`config.mk`:
```
export PLATFORM = asap7
export DESIGN_NAME = adr_pch_responder
export DESIGN_NICKNAME = d
export VERILOG_FILES = /design/src/rtl/adr_pch_responder.sv
export SDC_FILE = /design/constraint.sdc
export NUM_CORES = 1
export LEC_CHECK = 0
export ABC_AREA = 1
export BUFFER_PORTS_ARGS = -buffer_cell BUFx2_ASAP7_75t_R
export CORE_MARGIN = 1
export CORE_UTILIZATION = 45
export CORNER = TC
export DETAILED_ROUTE_END_ITERATION = 12
export PLACE_DENSITY = 0.62
export SYNTH_ARGS = -nofsm -noshare
export SYNTH_HDL_FRONTEND = slang
export SYNTH_SLANG_ARGS = --single-unit
```
`constraint.sdc`:
```
# times in ps, capacitances in fF
create_clock -name iClk -period 500 [get_ports iClk]
set_input_delay 100 -clock iClk [delete_from_list [all_inputs] [get_ports iClk]]
set_output_delay 100 -clock iClk [all_outputs]
set_load 5 [all_outputs]
```
`src/rtl/adr_pch_responder.sv`:
```
// PCH-side ADR responder: on a CPLD ADR trigger it emulates the cache flush,
// reports completion, waits for the CPLD acknowledge (or times out) and enters S3.
module adr_pch_responder #(
  parameter int FLUSH_CYCLES = 200,
  parameter int ACK_TIMEOUT  = 2000,
  parameter int SLP3_DELAY   = 10
) (
  input  logic       iClk,
  input  logic       iRst_n,
  input  logic       iEna,
  input  logic       iFmAdrTrigger_n,
  input  logic       iFmAdrAck_n,
  output logic       oFmAdrComplete,
  output logic       oFmSlp3_n,
  output logic       oAdrBusy,
  output logic       oAdrTimeout,
  output logic [7:0] oAdrEventCnt
);

  typedef enum logic [2:0] {
    IDLE       = 3'd0,
    ARMED      = 3'd1,
    FLUSH      = 3'd2,
    COMPLETE   = 3'd3,
    WAIT_ACK   = 3'd4,
    PWR_DN_DLY = 3'd5,
    S3         = 3'd6
  } state_t;

  // Terminal values of the shared counter; parameters stay within 1..4095,
  // so the counter stops at or below 4094 and can never wrap.
  localparam logic [11:0] FLUSH_LAST = 12'(FLUSH_CYCLES - 1);
  localparam logic [11:0] ACK_LAST   = 12'(ACK_TIMEOUT - 1);
  localparam logic [11:0] SLP3_LAST  = 12'(SLP3_DELAY - 1);

  state_t      r_state;
  state_t      w_state_nxt;
  logic [11:0] r_cnt;
  logic [11:0] w_cnt_nxt;
  logic        r_trig_prev;
  logic        r_ack_prev;
  logic        r_complete;
  logic        w_complete_nxt;
  logic        r_slp3_n;
  logic        w_slp3_n_nxt;
  logic        r_timeout;
  logic        w_timeout_nxt;
  logic [7:0]  r_evt_cnt;
  logic [7:0]  w_evt_cnt_nxt;
  logic        w_trig_fall;
  logic        w_ack_fall;
  logic        w_abortable;

  assign w_trig_fall = ~iFmAdrTrigger_n & r_trig_prev;
  assign w_ack_fall  = ~iFmAdrAck_n & r_ack_prev;
  assign w_abortable = r_state inside {ARMED, FLUSH, COMPLETE, WAIT_ACK, PWR_DN_DLY};

  always_ff @(posedge iClk) begin
    // NOTE: state is updated with non-blocking assignments so every flop samples
    // the pre-edge values and the order of the statements below does not matter.
    if (!iRst_n) begin
      r_state     <= IDLE;
      r_cnt       <= '0;
      r_trig_prev <= 1'b1;
      r_ack_prev  <= 1'b1;
      r_complete  <= 1'b0;
      r_slp3_n    <= 1'b1;
      r_timeout   <= 1'b0;
      r_evt_cnt   <= '0;
    end else begin
      r_state     <= w_state_nxt;
      r_cnt       <= w_cnt_nxt;
      r_trig_prev <= iFmAdrTrigger_n;
      r_ack_prev  <= iFmAdrAck_n;
      r_complete  <= w_complete_nxt;
      r_slp3_n    <= w_slp3_n_nxt;
      r_timeout   <= w_timeout_nxt;
      r_evt_cnt   <= w_evt_cnt_nxt;
    end
  end

  always_comb begin
    // NOTE: every next value gets a hold default first, so no path through the
    // case below leaves one unassigned and no latch is inferred.
    w_state_nxt    = r_state;
    w_cnt_nxt      = r_cnt;
    w_complete_nxt = r_complete;
    w_slp3_n_nxt   = r_slp3_n;
    w_timeout_nxt  = r_timeout;
    w_evt_cnt_nxt  = r_evt_cnt;

    // Losing enable mid-sequence drops straight back to IDLE; history is kept.
    if (w_abortable && !iEna) begin
      w_state_nxt    = IDLE;
      w_cnt_nxt      = '0;
      w_complete_nxt = 1'b0;
      w_slp3_n_nxt   = 1'b1;
    end else begin
      case (r_state)
        IDLE: begin
          w_cnt_nxt      = '0;
          w_complete_nxt = 1'b0;
          w_slp3_n_nxt   = 1'b1;
          if (iEna) w_state_nxt = ARMED;
        end
        ARMED: begin
          if (w_trig_fall) begin
            w_state_nxt = FLUSH;
            w_cnt_nxt   = '0;
            if (r_evt_cnt != 8'hFF) w_evt_cnt_nxt = r_evt_cnt + 8'd1;
          end
        end
        FLUSH: begin
          if (r_cnt == FLUSH_LAST) begin
            w_state_nxt    = COMPLETE;
            w_complete_nxt = 1'b1;
          end else begin
            w_cnt_nxt = r_cnt + 12'd1;
          end
        end
        COMPLETE: begin
          w_state_nxt = WAIT_ACK;
          w_cnt_nxt   = '0;
        end
        WAIT_ACK: begin
          // An ack arriving on the timeout cycle still counts as a clean ack.
          if (w_ack_fall) begin
            w_state_nxt    = PWR_DN_DLY;
            w_complete_nxt = 1'b0;
            w_cnt_nxt      = '0;
          end else if (r_cnt == ACK_LAST) begin
            w_state_nxt    = PWR_DN_DLY;
            w_complete_nxt = 1'b0;
            w_timeout_nxt  = 1'b1;
            w_cnt_nxt      = '0;
          end else begin
            w_cnt_nxt = r_cnt + 12'd1;
          end
        end
        PWR_DN_DLY: begin
          if (r_cnt == SLP3_LAST) begin
            w_state_nxt  = S3;
            w_slp3_n_nxt = 1'b0;
            w_cnt_nxt    = '0;
          end else begin
            w_cnt_nxt = r_cnt + 12'd1;
          end
        end
        S3: begin
          w_slp3_n_nxt = 1'b0;
          if (!iEna) begin
            w_state_nxt  = IDLE;
            w_slp3_n_nxt = 1'b1;
          end
        end
        default: begin
          w_state_nxt    = IDLE;
          w_cnt_nxt      = '0;
          w_complete_nxt = 1'b0;
          w_slp3_n_nxt   = 1'b1;
        end
      endcase
    end
  end

  assign oFmAdrComplete = r_complete;
  assign oFmSlp3_n      = r_slp3_n;
  assign oAdrBusy       = r_state inside {FLUSH, COMPLETE, WAIT_ACK, PWR_DN_DLY};
  assign oAdrTimeout    = r_timeout;
  assign oAdrEventCnt   = r_evt_cnt;

endmodule

```
# Word level (Yosys, flattened, before mapping)
# Index checks and enable logic that the tools add are counted.
# word_totals
ff_bits	28
inputBits	5
out_inout_bits	12
elab_cells	72
# op_classes
add_sub_neg	2
n_eq_ne	17
muxes	21
bitwise	10
reduce_logical	14
# op_table
op	count
$mux 12	5
$pmux 12 s5	1
$mux 3	7
$pmux 3 s7	1
$add 12x1->12 const B	1
$eq 12x11->1 const B	1
$eq 12x4->1 const B	1
$eq 12x8->1 const B	1
$ne 2x2->1 const B	5
$eq 3x3->1 const B	3
$add 8x1->8 const B	1
$ne 8x8->1 const B	1
$not 1->1	8
$reduce_and 4->1	2
$reduce_or 4->1	2
$eq 3x2->1 const B	2
$pmux 1 s3	2
$reduce_and 3->1	2
$reduce_and 6->1	1
$mux 1	5
$reduce_bool 5->1	1
$reduce_bool 4->1	1
$eq 3x1->1 const B	1
$logic_not 3->1	1
7 further kinds	8

# Logic depth before layout (Yosys ltp)
# Gate-level depths: netlist (run 1).
# logic_depth
depth_word	5
ltp_mapped	10
ltp_nobuf	9

# Worst setup path before layout (run 1)
# Ideal clock, no wire load.
# synth_path
path_kind	flip-flop to output port
start	reg r_state[1]
end	out oAdrBusy
arrival_time_ps	178.6
required_ps	400.0
slack_ps	221.4
stages_incl_launch_ff	7
path_cell_list	DFFHQNx1 BUFx12f INVx4 AND3x1 BUFx6f INVx6 NAND2x1
# synth_between
elab_chain_len	2
word_cells_on_any_way	5
classes_between	eq/ne (4); reduce/logical (1)
# synth_lines
item	line	text
start: declaration	36	state_t r_state;
start signal: assignment	71	r_state <= w_state_nxt;
$eq 3x2->1 / $eq 3x3->1 (equally long branches)	168	assign oAdrBusy = r_state inside {FLUSH, COMPLETE, WAIT_ACK, PWR_DN_DLY};
$reduce_bool 4->1 (*)	168	
end: declaration	15	output logic oAdrBusy,
# Mark *: on every way between the ends. The rest lies on a longest branch, timed or not.

# Worst setup path in the final report (run 1)
# Same ends and word-level chain as after synthesis.

==> results.txt, run 1 <==
top-area cell type share of the netlist area: 24.0%
clock root buffer: BUFx2
unrepaired setup endpoints after global routing: no
Switching Power: 0.112 mW
Fmax: 2470 MHz
Final period util: 80.9%
skew final: 5.13 ps
sum of routed wire length over all layers: 549 µm
worst min path class: flop to flop
H-tree depth: 1
layout cell share with drive strength beyond 1: 20.0%
global-route wire length before repair: 925 µm
router iterations before antenna repair: 3
endpoints failing hold: 0
DR WL/cell: 1.52 µm
# rows: 31
Yosys warning count: 1
Area Growth Syn to Fin: 5.35%
ant diodes: 0
Crit path arrival time: 305 ps
reg2reg setup slack: 153 ps
Synth cell types: 28
core area: 72.3 µm²
synth top area cells: DFFHQNx1 (24%), NAND2x1 (13%), NOR2x1 (10%)
fraction of registers with async set or reset after synthesis: 0%
M2 wire length: 235 µm
GP Congestion: 0.543
Initial Util: 47.1%
crit end category: primary output
Num Clock Sinks: 28
fraction of the mapped netlist area in adder cells: 0%
vias in the first global route: 2,066
Internal: 0.119 mW
Commonest cells post-synth: NAND2x1 (49), INVx1 (40), NOR2x1 (40)
most frequent cell after synthesis: NAND2x1
fill count: 416
Reg power frac: 36.8%
crit path launch type: flop
Post-Syn Nets: 295
hold buffer count at cts: 0
dpl ws: 150 ps
Setup TNS: 0 ps
# resized after CTS: 0
hpwl dp: 440 µm
Worst Path Max Fanout: 8
Compound-Gate Fraction of Synth Area: 17.9%
largest net degree at the start of global routing: 17
XOR/XNOR Fraction of Synth Area: 2.83%
required time worst endpoint: 400 ps
Nets: 306
pwr dens: 6430 nW/µm²
power share of the clock group: 12.7%
Num CTS Buffers: 3
most area-hungry cell type in the Yosys netlist: DFFHQNx1
Yosys reg bits: 28
combinational share of power: 50.6%
Congestion Overflow GR: 0
leak pwr: 30.4 nW
simple-gate portion of the synthesized area: 44.6%
Max transition margin: 55.5%
FF+latch area: 8.16 µm²
vias per cell: 5.91
slew at the pin with the worst max-slew slack: 142 ps
Synth Flop Type: DFFHQNx1
Die W: 10.7 µm
IO Count: 17
die footprint: 114 µm²
Final Slew Violations: 0
worst r2r path cells: 7
WL M4: 24 µm
Iteration-0 DRC Markers: 43
IO Port Bufs: 16
postcts setup bufs: 0
Final WS setup: 95.3 ps
setup violators final: 0
Max IR drop VDD: 1.79 mV
die height: 10.7 µm
via count: 2,139
Clock transition at path regs: 52 ps
gr usage total: 6.31%
M3 Wirelength: 273 µm
clk buf depth: 2
Final min period: 405 ps
status: finished, final reports clean
final antenna-violating net count: 0
Max Cap Viol: 0
Mapped Area: 34.0 µm²
Post-route DRC: 0
area of the multi-input gates: 22.2 µm²
Hold Path Depth: 1
critical path class: flop to primary output
Avg Inst Size Synth: 0.117 µm²
Synth Instances: 290
CTS tree: done
register area share after synthesis: 24.0%
main combinational cell family by area after synthesis: simple AND/OR/NAND/NOR gates
worst-skew pair later-pin latency: 54 ps
Sw Share: 48.4%
[worst max-delay path, cell delays in order (launching register included)]
cell and delay, ps:
DFFHQNx1 102, INVx4 19, AND3x1 60, INVx6 22, NAND2x1 17, BUFx2 29
[metal layers]
layer | up-vias | part of all wire, % | global-route usage, %
M4 | 13 | 4.4 | 1.62
M1 | 926 | - | -
M2 | 1139 | 43 | 14.3
M5 | 0 | 2.7 | 1.58
M3 | 61 | 50 | 12.9
M7 | - | 0 | 0
M6 | 0 | 0 | 0
[metrics by stage]
| step | cell area (µm²) | instances | utilization (%) | power (mW) | hold WS [ps] |
|---|---|---|---|---|---|
| 2_1_floorplan | 34.0 | 290 | - | 0.204 | 50.2 |
| 3_3_place_gp | 35.6 | 358 | 49.2 | 0.205 | 51.4 |
| 3_5_place_dp | 35.6 | 358 | 49.2 | 0.205 | 53.5 |
| 4_1_cts | 35.9 | 362 | 49.6 | 0.233 | 52.0 |
| 5_1_grt | 35.9 | 362 | 49.6 | 0.240 | 52.4 |
| 6_report | 35.9 | 362 | 49.6 | 0.230 | 51.8 |
[kinds of logic after synthesis]
kind of cell,after synthesis
xor+xnor,6
buf+inv,55
simple gates,146
compound gates,55
flops,28
[area by class of cell]
cell class                      count  area share [%]
Timing Repair Buffer               16            3.25
Multi-Input combinational cell    207            62.0
Clock inverter                      1           0.203
Sequential cell                    28            22.8
Clock buffer                        3           0.610
Tap cell                           62            5.04
Inverter                           45            6.14
[worst paths after layout]
kind / start / endpoint
worst max-delay path: r_state[1] / oAdrBusy
worst min-delay path: oAdrTimeout / oAdrTimeout
worst max register to register: r_state[1] / r_cnt[3]
worst min register to register: oAdrTimeout / oAdrTimeout
[sequential cells by signal (all words and copies together) (netlist names)]
name / flops
r_ack_prev: 1
oFmAdrComplete: 1
oFmSlp3_n: 1
oAdrTimeout: 1
oAdrEventCnt: 8
r_trig_prev: 1
r_state: 3
r_cnt: 12
[placed cells by master, fill, tap and decap left out, drive strengths merged, types with 8 or more instances in the layout]
cell type  netlist  layout
AOI21           30      30
OAI21           12      12
NAND2           56      56
BUF             10      19
AO21             9       9
INV             45      46
DFFHQN          28      28
NAND3           15      15
NOR2            47      47
AND2             8       8
[power groups by stage]
stage | clock (mW) | sequential (mW) | combinational (mW)
2_1_floorplan | 0 | 0.0834 | 0.120
3_3_place_gp | 0 | 0.0878 | 0.117
3_5_place_dp | 0 | 0.0878 | 0.118
4_1_cts | 0.0305 | 0.0848 | 0.118
5_1_grt | 0.0320 | 0.0852 | 0.123
6_report | 0.0292 | 0.0847 | 0.117
No activity file was read; power rests on OpenSTA's default activity.
==> run 2, diff against run 1 <==
--- a/config.mk
+++ b/config.mk
@@ -11,7 +11,7 @@
 export CORE_UTILIZATION = 45
 export CORNER = TC
 export DETAILED_ROUTE_END_ITERATION = 12
-export PLACE_DENSITY = 0.62
+export PLACE_DENSITY = 0.65
 export SYNTH_ARGS = -nofsm -noshare
 export SYNTH_HDL_FRONTEND = slang
 export SYNTH_SLANG_ARGS = --single-unit
==> constraint.sdc (replaced) <==
# times in ps, capacitances in fF
create_clock -name iClk -period 335 [get_ports iClk]
set_input_delay 67 -clock iClk [delete_from_list [all_inputs] [get_ports iClk]]
set_output_delay 67 -clock iClk [all_outputs]
set_load 5 [all_outputs]
==> run 2 against run 1 <==
Clock skew grew 1.1 ps. First-iteration DRC count grew 60%. Critical path depth unchanged. Utilization increased by 1.1 points. Via count rose by 3.8%. Register-to-register slack worse by 130 ps. Die area is the same. Count of clock-buffer cells in the layout is the same. Combinational power increased by 60%. Non-clock buffer count grew 8. Critical path type unchanged. Highest routed layer unchanged.
==> results.txt, run 2 (synthesis gave the netlist of run 1 again) <==
vias in the first global route: 2,203
status: finished, final reports clean
worst-skew pair later-pin latency: 55 ps
Fmax: 3100 MHz
largest net degree at the start of global routing: 17
Max IR drop VDD: 2.52 mV
reg2reg setup slack: 24 ps
Crit path arrival time: 256 ps
fill count: 404
Num Clock Sinks: 28
CP max-delay cell: DFFHQNx2
Area Growth Syn to Fin: 7.71%
crit end category: primary output
CTS tree: done
Final period util: 96.4%
clock root buffer: BUFx2
slowest stage delay, CP: 83 ps
clk buf depth: 2
IO Count: 17
gr usage total: 6.40%
Final min period: 323 ps
setup violators final: 0
M2 wire length: 241 µm
Most flops, register: r_cnt
WL M4: 23 µm
die height: 10.7 µm
Clock transition at path regs: 54 ps
Initial Util: 47.1%
GP Congestion: 0.533
crit path launch type: flop
Iteration-0 DRC Markers: 69
most frequent cells in the layout: NAND2x1 (49), INVx1 (40), NOR2x1 (40)
critical path cell sequence: INVx4, AND3x1, INVx6, NAND2x1, BUFx2
Die W: 10.7 µm
critical path class: flop to primary output
M3 Wirelength: 270 µm
Hold Path Depth: 3
endpoints failing hold: 0
unrepaired setup endpoints after global routing: no
sum of routed wire length over all layers: 553 µm
global-route wire length before repair: 949 µm
layout cell share with drive strength beyond 1: 23.1%
reg2reg start: r_state[1]
Top Metal Used: M5
router iterations before antenna repair: 3
min-delay src: iFmAdrTrigger_n
hold buffer count at cts: 0
core area: 72.3 µm²
Core Util, Final: 50.7%
Hold Crit Endpoint: r_trig_prev
max reg flops: 12
Final Slew Violations: 0
Max Cap Viol: 0
pwr dens: 9660 nW/µm²
worst path bufs/invs: 3
commonest non-fill, non-tap cell in the layout: NAND2x1
Setup TNS: 0 ps
Worst Path Max Fanout: 6
Num CTS Buffers: 3
Congestion Overflow GR: 0
worst min path class: input port to flop
delay-heaviest family, CP: flip-flops
R2R Path End: r_cnt[7]
skew final: 6.22 ps
Fin Hold WS: 18.9 ps
Post-route DRC: 0
# rows: 31
required time worst endpoint: 268 ps
final antenna-violating net count: 0
Nets: 314
IO Port Bufs: 16
H-tree depth: 1
leak pwr: 32.2 nW
slew at the pin with the worst max-slew slack: 126 ps
hpwl dp: 444 µm
via count: 2,221
DR WL/cell: 1.49 µm
vias per cell: 6.00
ant diodes: 0
Max transition margin: 60.6%
die footprint: 114 µm²
worst r2r path cells: 9
## run 2: power breakdown
| group | internal (mW) | total, mW | switching [mW] |
|---|---|---|---|
| combinational | 0.0639 | 0.187 | 0.123 |
| clock | 0.0107 | 0.0438 | 0.0331 |
| sequential | 0.111 | 0.124 | 0.0125 |
| total | 0.186 | 0.354 | 0.168 |
## run 2: timing repair
action,CTS,global route
gates resized for setup,2,1
endpoints found under the setup margin,1,1
setup buffers,3,0
## run 2: through the flow
stage	std cells	power, mW	worst slack (ps)	area (µm²)
2_1_floorplan	290	0.304	64.1	34.0
3_3_place_gp	363	0.312	29.7	36.1
3_5_place_dp	363	0.312	24.5	36.1
4_1_cts	370	0.355	5.30	36.7
5_1_grt	370	0.368	2.29	36.7
6_report	370	0.354	11.9	36.7
## run 2: how the worst max path moves through the flow
stage               startpoint  endpoint  slack, ps  cells past startpoint
CTS                 r_state[0]  oAdrBusy          5                      4
finish              r_state[1]  oAdrBusy         12                      5
floorplan           r_state[0]  r_cnt[7]         64                      9
global placement    r_state[1]  r_cnt[7]         30                      8
detailed placement  r_state[0]  r_cnt[7]         24                      9
global route        r_state[1]  oAdrBusy          2                      5
## run 2: tightest hold or removal path, stage by stage
cell and delay, ps:
BUFx2 16, INVx1 8, NAND2x1 7
## run 2: layout make-up
cell class	instances	area, µm²	area share (%)
Tap cell	62	1.81	4.93
Clock buffer	3	0.219	0.596
Timing Repair Buffer	24	1.92	5.25
Sequential cell	28	8.21	22.4
Multi-Input combinational cell	207	22.2	60.6
Clock inverter	1	0.0729	0.199
Inverter	45	2.20	6.00
## run 2: per-layer routing
layer,track usage (%),vias up
M1,-,942
M7,0,-
M4,0.938,15
M3,12.9,68
M5,2.03,0
M2,15.1,1196
M6,0,0
